<file path="config.mk">
export PLATFORM = ihp-sg13g2
export DESIGN_NAME = fir_frame_ctrl
export DESIGN_NICKNAME = d
export VERILOG_FILES = /design/src/rtl/fir_pkg.sv /design/src/rtl/fir_tag_pipe.sv /design/src/rtl/fir_frame_ctrl.sv
export SDC_FILE = /design/constraint.sdc
export NUM_CORES = 1
export LEC_CHECK = 0
export BUFFER_PORTS_ARGS = -buffer_cell sg13g2_buf_2
export CAP_MARGIN = 20
export CORE_ASPECT_RATIO = 1.25
export CORE_MARGIN = 22
export CORE_UTILIZATION = 53
export DETAILED_ROUTE_END_ITERATION = 10
export PLACE_DENSITY = 0.87
export SETUP_SLACK_MARGIN = 0.4
export SLEW_MARGIN = 20
export SYNTH_ARGS = -nofsm -noshare
export SYNTH_HDL_FRONTEND = slang
export SYNTH_SLANG_ARGS = --single-unit
</file>
<file path="constraint.sdc">
create_clock -name clk -period 2.9 [get_ports clk]
set_input_delay 0.145 -clock clk [delete_from_list [all_inputs] [get_ports clk]]
set_output_delay 0.145 -clock clk [all_outputs]
set_load 0.005 [all_outputs]
</file>
<file path="src/rtl/fir_pkg.sv">
// Shared types and sizing for the FIR frame sequencer.
package fir_pkg;

    localparam int DATA_W   = 12;
    localparam int OUT_W    = 30;
    localparam int TAPS     = 61;
    localparam int PIPE_LAT = 9;

    // Wide enough to count the TAPS-cycle prime (0..TAPS-1).
    localparam int CNT_W = $clog2(TAPS);

    typedef enum logic [1:0] {
        PRIME,
        IDLE,
        RUN,
        FLUSH
    } state_t;

    // Per-sample sideband that travels alongside the filter's data path.
    typedef struct packed {
        logic v;
        logic last;
    } tag_t;

endpackage

</file>
<file path="src/rtl/fir_tag_pipe.sv">
// Shift register of sample tags, matching the filter's data-path latency.
module fir_tag_pipe
    import fir_pkg::*;
#(
    parameter int DEPTH = PIPE_LAT + 1
) (
    input  logic clk,
    input  logic rst,
    input  tag_t tag_in,
    output tag_t tag_out,
    output logic any_valid
);

    tag_t [DEPTH-1:0] stage;

    // Advance every tag one stage per cycle; reset drops everything in flight.
    always_ff @(posedge clk or posedge rst) begin
        if (rst) begin
            stage <= '0;
        end else begin
            stage <= {stage[DEPTH-2:0], tag_in};
        end
    end

    // Any stage holding a valid tag means outputs are still owed.
    always_comb begin
        any_valid = 1'b0;
        for (int i = 0; i < DEPTH; i++) begin
            any_valid = any_valid | stage[i].v;
        end
    end

    assign tag_out = stage[DEPTH-1];

endmodule

</file>
<file path="src/rtl/fir_frame_ctrl.sv">
// Frame sequencer for a free-running, unreset FIR: primes and flushes its
// delay line with zeros and frames the full-convolution output stream.
//
// state | meaning
// PRIME | after reset: drive TAPS zeros to clear the delay line, no tags
// IDLE  | waiting for the first sample of a frame
// RUN   | mid-frame; a missing sample is replaced by a zero (underrun)
// FLUSH | inject TAPS-1 tagged zeros to emit the convolution tail
module fir_frame_ctrl
    import fir_pkg::*;
(
    input  logic              clk,
    input  logic              rst,
    input  logic              s_valid,
    output logic              s_ready,
    input  logic [DATA_W-1:0] s_data,
    input  logic              s_last,
    output logic [DATA_W-1:0] fir_filter_in,
    input  logic [OUT_W-1:0]  fir_filter_out,
    output logic              m_valid,
    output logic [OUT_W-1:0]  m_data,
    output logic              m_last,
    output logic              frame_done,
    output logic              underrun,
    output logic              busy
);

    localparam logic [CNT_W-1:0] PRIME_END = CNT_W'(TAPS - 1);
    localparam logic [CNT_W-1:0] FLUSH_END = CNT_W'(TAPS - 2);

    state_t           state;
    state_t           state_nxt;
    logic [CNT_W-1:0] cnt;
    logic [CNT_W-1:0] cnt_nxt;
    logic             accept;
    logic             set_underrun;
    tag_t             push_tag;
    tag_t             in_tag;
    tag_t             out_tag;
    logic             pipe_busy;

    // Next-state, handshake and tag generation.
    always_comb begin
        state_nxt    = state;
        cnt_nxt      = cnt;
        s_ready      = 1'b0;
        push_tag     = '0;
        set_underrun = 1'b0;
        case (state)
            PRIME: begin
                if (cnt == PRIME_END) begin
                    state_nxt = IDLE;
                    cnt_nxt   = '0;
                end else begin
                    cnt_nxt = cnt + 1'b1;
                end
            end
            IDLE: begin
                s_ready = 1'b1;
                if (s_valid) begin
                    push_tag.v = 1'b1;
                    cnt_nxt    = '0;
                    state_nxt  = s_last ? FLUSH : RUN;
                end
            end
            RUN: begin
                s_ready    = 1'b1;
                // Either the accepted sample or a substituted zero enters the filter.
                push_tag.v = 1'b1;
                if (s_valid) begin
                    if (s_last) begin
                        state_nxt = FLUSH;
                        cnt_nxt   = '0;
                    end
                end else begin
                    set_underrun = 1'b1;
                end
            end
            FLUSH: begin
                push_tag.v = 1'b1;
                if (cnt == FLUSH_END) begin
                    push_tag.last = 1'b1;
                    state_nxt     = IDLE;
                    cnt_nxt       = '0;
                end else begin
                    cnt_nxt = cnt + 1'b1;
                end
            end
            default: begin
                state_nxt = PRIME;
                cnt_nxt   = '0;
            end
        endcase
    end

    assign accept = s_valid && s_ready;

    // State register and prime/flush counter.
    always_ff @(posedge clk or posedge rst) begin
        if (rst) begin
            state <= PRIME;
            cnt   <= '0;
        end else begin
            state <= state_nxt;
            cnt   <= cnt_nxt;
        end
    end

    // Filter input: the accepted sample, otherwise zero; its tag rides alongside.
    always_ff @(posedge clk or posedge rst) begin
        if (rst) begin
            fir_filter_in <= '0;
            in_tag        <= '0;
        end else begin
            fir_filter_in <= accept ? s_data : '0;
            in_tag        <= push_tag;
        end
    end

    fir_tag_pipe #(
        .DEPTH (PIPE_LAT + 1)
    ) u_tag_pipe (
        .clk       (clk),
        .rst       (rst),
        .tag_in    (in_tag),
        .tag_out   (out_tag),
        .any_valid (pipe_busy)
    );

    // Output framing registered from the delayed tag and the filter result.
    always_ff @(posedge clk or posedge rst) begin
        if (rst) begin
            m_valid    <= 1'b0;
            m_data     <= '0;
            m_last     <= 1'b0;
            frame_done <= 1'b0;
        end else begin
            m_valid    <= out_tag.v;
            m_data     <= fir_filter_out;
            m_last     <= out_tag.v & out_tag.last;
            frame_done <= out_tag.v & out_tag.last;
        end
    end

    // Underrun stays set until reset so software can see any mid-frame gap.
    always_ff @(posedge clk or posedge rst) begin
        if (rst) begin
            underrun <= 1'b0;
        end else if (set_underrun) begin
            underrun <= 1'b1;
        end
    end

    assign busy = (state != IDLE) || in_tag.v || pipe_busy || m_valid;

endmodule

</file>
# Word-level counts from Yosys, hierarchy flattened
# Index checks and enable logic that the tools add are counted.
[op_classes]
n_eq_ne = 11
add_sub_neg = 1
mux = 21
bitwise = 10
reduce_logical = 9
[op_table]
columns = ["cell", "n"]
rows = [
  ["2-to-1 mux 6 bit", 5],
  ["one-hot mux 6 bit (4 select lines)", 1],
  ["== test 6 bit, second input constant", 2],
  ["2-to-1 mux 12 bit", 1],
  ["2-to-1 mux 2 bit", 5],
  ["!= test 2 bit, second input constant", 5],
  ["OR 1 bit", 9],
  ["one-hot mux 2 bit (4 select lines)", 1],
  ["2-to-1 mux 1 bit", 7],
  ["adder 6 x 1 -> 6 bit, second input constant", 1],
  ["AND reduction 5 bit", 1],
  ["== test 2 bit, second input constant", 2],
  ["OR reduction 2 bit", 2],
  ["logical OR 1 bit", 3],
  ["AND reduction 3 bit", 1],
  ["== test 2 x 1 -> 1 bit, second input constant", 1],
  ["zero test 2 bit", 1],
  ["!= test 2 x 1 -> 1 bit, second input constant", 1],
  ["one-hot mux 1 bit (2 select lines)", 1],
  ["AND 1 bit", 1],
  ["logical AND 1 bit", 1],
]
[totals]
wordCells = 81
out_inout_bits = 48
reg_bits = 75

# Depth between registers and ports, before layout
[depth]
word_depth = 11
mapped_depth = 6
ltp_nobuf = 4

# Cells and area by module
# Synthesis repeated with hierarchy kept, for this count alone.
[unflattened]
hier_cells = 157
area_unflattened_um2 = 4501.5
[modules_own_cells]
columns = ["module", "area_each_um2", "cells_per_inst", "n_inst"]
rows = [
  ["fir_frame_ctrl", 3441.8, 130, 1],
  ["fir_tag_pipe", 1059.6, 27, 1],
]

# Least setup slack after synthesis
# Ideal clock, no wire load.
[synth_timing]
kind = "register to register"
startpoint = "register state[0]"
endpoint = "register fir_filter_in[10]"
t_arrival_ps = 800
setup_ps = 116
path_stages_with_launch = 7
path_buffers = 2
slack_ps = 1984
period_less_slack_ps = 916
cell_sequence = "dfrbpq_1 > buf_16 > nor2b_2 > or2_2 > and2_2 > buf_8 > and2_1"
[synth_between]
elab_chain_cells = 5
[synth_rtl]
columns = ["element", "line", "rtl"]
rows = [
  ["start: declaration", "fir_frame_ctrl.sv:31", "state_t state;"],
  ["start signal: assignment", "fir_frame_ctrl.sv:104", "state <= state_nxt;"],
  ["== test 2 bit / == test 2 x 1 -> 1 bit (equally long branches)", "fir_frame_ctrl.sv:49", "case (state)"],
  ["OR reduction 2 bit (no source line) (*)", "--", ""],
  ["2-to-1 mux 1 bit (*)", "fir_frame_ctrl.sv:49", ""],
  ["named net s_ready", "fir_frame_ctrl.sv:15", "output logic s_ready,"],
  ["logical AND 1 bit (*)", "fir_frame_ctrl.sv:96", "assign accept = s_valid && s_ready;"],
  ["2-to-1 mux 12 bit (*)", "fir_frame_ctrl.sv:115", "fir_filter_in <= accept ? s_data : '0;"],
  ["end signal: assignment", "fir_frame_ctrl.sv:115", ""],
  ["end: declaration", "fir_frame_ctrl.sv:18", "output logic [DATA_W-1:0] fir_filter_in,"],
]
# Mark *: on every way through the listed nets, which the timed path passes. The rest lies on a longest branch.
# A chain may end at the register's enable or synchronous reset.

# Worst setup path after layout
[layout_timing]
startpoint = "register u_tag_pipe.stage[3] (netlist bit)"
endpoint = "output port busy"
[layout_between]
elab_chain_cells = 11
[layout_rtl]
columns = ["element", "line", "rtl"]
rows = [
  ["start: declaration", "fir_tag_pipe.sv:14", "tag_t [DEPTH-1:0] stage;"],
  ["start signal: assignment", "fir_tag_pipe.sv:21", "stage <= {stage[DEPTH-2:0], tag_in};"],
  ["OR 1 bit (9 in a row)", "fir_tag_pipe.sv:29", "any_valid = any_valid | stage[i].v;"],
  ["logical OR 1 bit (2 in a row)", "fir_frame_ctrl.sv:154", "assign busy = (state != IDLE) || in_tag.v || pipe_busy || m_valid;"],
  ["end: declaration", "fir_frame_ctrl.sv:25", "output logic busy"],
]
# No other way between the ends.

==> impl_metrics.py <==
metrics = {
    "sta": {
        "whs_ps": 98.1,
        "fmax_mhz": 877,
        "post-route-period-util_pct": 39.3,
        "finalMaxSlewViolations": 0,
        "slew_headroom_pct": 90.0,
        "hold_violations": 0,
        "rsz0062_at_grt": "false",
        "fanout_violations": 1,
        "tightest_slew_ps": 250,
        "skew_ps": 4.54,
        "fin_setup_tns_ps": 0,
        "post-route-min-period_ps": 1140,
        "setup_viol": 0,
    },
    "cells_and_area": {
        "n_antenna_cell": 0,
        "syn2layout_area_growth_pct": 42.6,
        "final_util_pct": 76.7,
        "final_layout_size_suffix_gt1_share_pct": 35.7,
        "num-nets-final": 362,
    },
    "synth": {
        "synth_nets": 199,
        "yosys-top-cells-area": "dfrbpq_1, and2_1, buf_16",
        "ys_warn_count": 1,
        "syn_inst": 153,
        "synth_seq_cells": 75,
        "synth_top_area_share_pct": 81.6,
        "synth_top_area_cell": "dfrbpq_1",
        "ys.flop_type": "dfrbpq_1",
        "yosysMostFrequentCell": "dfrbpq_1",
        "yosysSeqAreaShare_pct": 81.6,
        "synth_cell_type_count": 23,
        "netlist_area_sq_mm": 0.00451,
        "yosys-top-cells-count": "dfrbpq_1, and2_1, nor2_1, inv_1, a21oi_1",
        "avgSynthCellArea_sq_um": 29.4,
    },
    "global_routing": {
        "grt_max_degree": 17,
        "grt_pass1_vias": 1883,
        "grt.total_usage_pct": 7.66,
        "overflow": 0,
        "antenna_found_initial": 0,
        "grt_pass1_wl_um": 14800,
    },
    "outcome": {
        "status": "complete, but fails checks",
        "violations": "fanout limit",
    },
    "routing": {
        "via_count": 1803,
        "wl_per_cell_um": 32.2,
        "drt_pass1_iterations": 4,
        "wl_metal2_um": 5280,
        "route.detailed.drc": 0,
        "via_per_inst": 5.65,
        "routed_wl_um": 10300,
        "route.metal4.wl_um": 212,
        "first_iter_violations": 80,
        "routed-wl-metal3_um": 4770,
        "antenna_left": 0,
    },
    "cts": {
        "path_clk_slew_ps": 30,
        "htree_levels": 4,
        "cts_tree": "done",
        "root_buffer": "buf_4",
        "numCtsBuffers": 17,
        "clockBufferDepth": 2,
        "clkSinkCount": 75,
        "clkLatencyLatePin_ps": 330,
    },
    "setup_path": {
        "critPathSlowestCell": "nor4_1",
        "arrival_ps": 990,
        "crit_path_end_kind": "output pin",
        "startpoint_type": "flip-flop",
        "crit_family": "simple AND/OR/NAND/NOR gates",
        "worstPathRequired_ps": 2760,
        "cp_max_fo": 2,
        "setup.worst_path.class": "reg2out",
        "cp_num_cells": 3,
        "r2r_cells": 4,
        "path_buf_inv": 1,
        "cpPeakStageDelay_ps": 220,
        "crit_chain": "nor4_1 > nand4_1 > buf_2",
    },
    "placement": {
        "numPortBuffers": 93,
        "gp_congestion": 0.594,
        "dp_hpwl_um": 6710,
    },
    "die": {
        "nWellTaps": 0,
        "rows": 27,
        "core_sq_mm": 0.00838,
        "die_height_um": 147,
        "die_w_um": 126,
        "start_util_pct": 53.8,
        "dieArea_sq_mm": 0.0186,
        "io_pins": 94,
    },
    "pwr": {
        "power_density_mw_per_mm2": 375,
        "totalPowerFinal_mw": 2.41,
        "ir_worst_vdd_mv": 2.74,
        "p_leak_nw": 191,
    },
    "worst_hold_path": {
        "whs_path_depth": 3,
        "hp-class": "in2reg",
    },
    "job": {
        "maxCapViolCount": 0,
    },
}
cell families after synthesis:
kind of cell / synth area share, %
AO/OA/AOI/OAI: 4.59
XOR/XNOR: 0.967
buffers and inverters: 3.54
flip-flops: 81.6
AND/OR/NAND/NOR: 9.34
worst reg2reg max path, stage delays in order (launching register included):
cell and delay [ps]:
dfrbpq_1 220, and3_1 180, nand4_1 190, a22oi_1 260, nor2_1 90
metrics by stage:
step / worst slack [ps] / std cells / area (sq um)
after global placement: 1740 / 255 / 5320
after global routing: 1710 / 319 / 6430
after floorplan: 1240 / 153 / 4510
after detailed placement: 1670 / 255 / 5320
after CTS: 1740 / 319 / 6430
final: 1760 / 319 / 6430
what timing repair did:
item	in CTS	in global routing
hold buffers	42	0
setup buffers	0	0
hold endpoints to repair	42	0
gates resized for setup	0	0
worst paths after layout:
kind | startpoint | endpoint | slack, ps
max reg2reg | cnt[4]$_DFFE_PP0P_ | cnt[3]$_DFFE_PP0P_ | 1840
max in group asynchronous | rst | m_data[15]$_DFF_PP0_ | 1960
min | s_valid | in_tag[1]$_DFF_PP0_ | 100
max | u_tag_pipe.stage[3]$_DFF_PP0_ | busy | 1760
min reg2reg | u_tag_pipe.stage[0]$_DFF_PP0_ | u_tag_pipe.stage[2]$_DFF_PP0_ | 190
min in group asynchronous | rst | u_tag_pipe.stage[7]$_DFF_PP0_ | 160
flip-flops by register name, summed over array words and instances, names as in the netlist:
name / count
underrun: 1
m_valid: 1
frame_done: 1
fir_filter_in: 12
u_tag_pipe.tag_out: 2
m_data: 30
in_tag: 2
state: 2
cnt: 6
u_tag_pipe.stage: 18
where the power goes:
group	internal, mW	switching (mW)	total, mW
sequential	1.47	0.0445	1.52
combinational	0.113	0.0922	0.205
clock	0.420	0.268	0.688
total	2.01	0.405	2.41
cell usage in the layout, fill, tap and decap left out:
| cell | n |
|---|---|
| dlygate4sd3_1 | 42 |
| a221oi_1 | 5 |
| buf_8 | 16 |
| dfrbpq_1 | 75 |
| inv_1 | 12 |
| buf_1 | 13 |
| xnor2_1 | 3 |
| buf_4 | 1 |
| or2_2 | 1 |
| a21oi_1 | 6 |
| buf_2 | 93 |
| and2_1 | 15 |
| nand3_1 | 3 |
| nor2_1 | 9 |
| a22oi_1 | 1 |
| and2_2 | 1 |
| a21o_1 | 4 |
| nor3_1 | 1 |
| nand4_1 | 4 |
| nand2_1 | 4 |
| nor2b_1 | 2 |
| nor2b_2 | 2 |
| nor4_1 | 3 |
| o21ai_1 | 2 |
| and3_1 | 1 |
layer usage:
layer	vias to the layer above	part of all wire, %	global-route usage (%)
Metal4	0	2.1	0.379
Metal3	39	46	12.3
Metal5	-	0	0
Metal1	906	-	-
Metal2	858	51	18.7
layout make-up:
cell class / count / area (sq um)
Multi-Input combinational cell: 67 / 671
Clock inverter: 5 / 27.2
Inverter: 7 / 38.1
Fill cell: 274 / 1950
Clock buffer: 17 / 392
Timing Repair Buffer: 148 / 1620
Sequential cell: 75 / 3670
(Power assumes the default switching activity.)
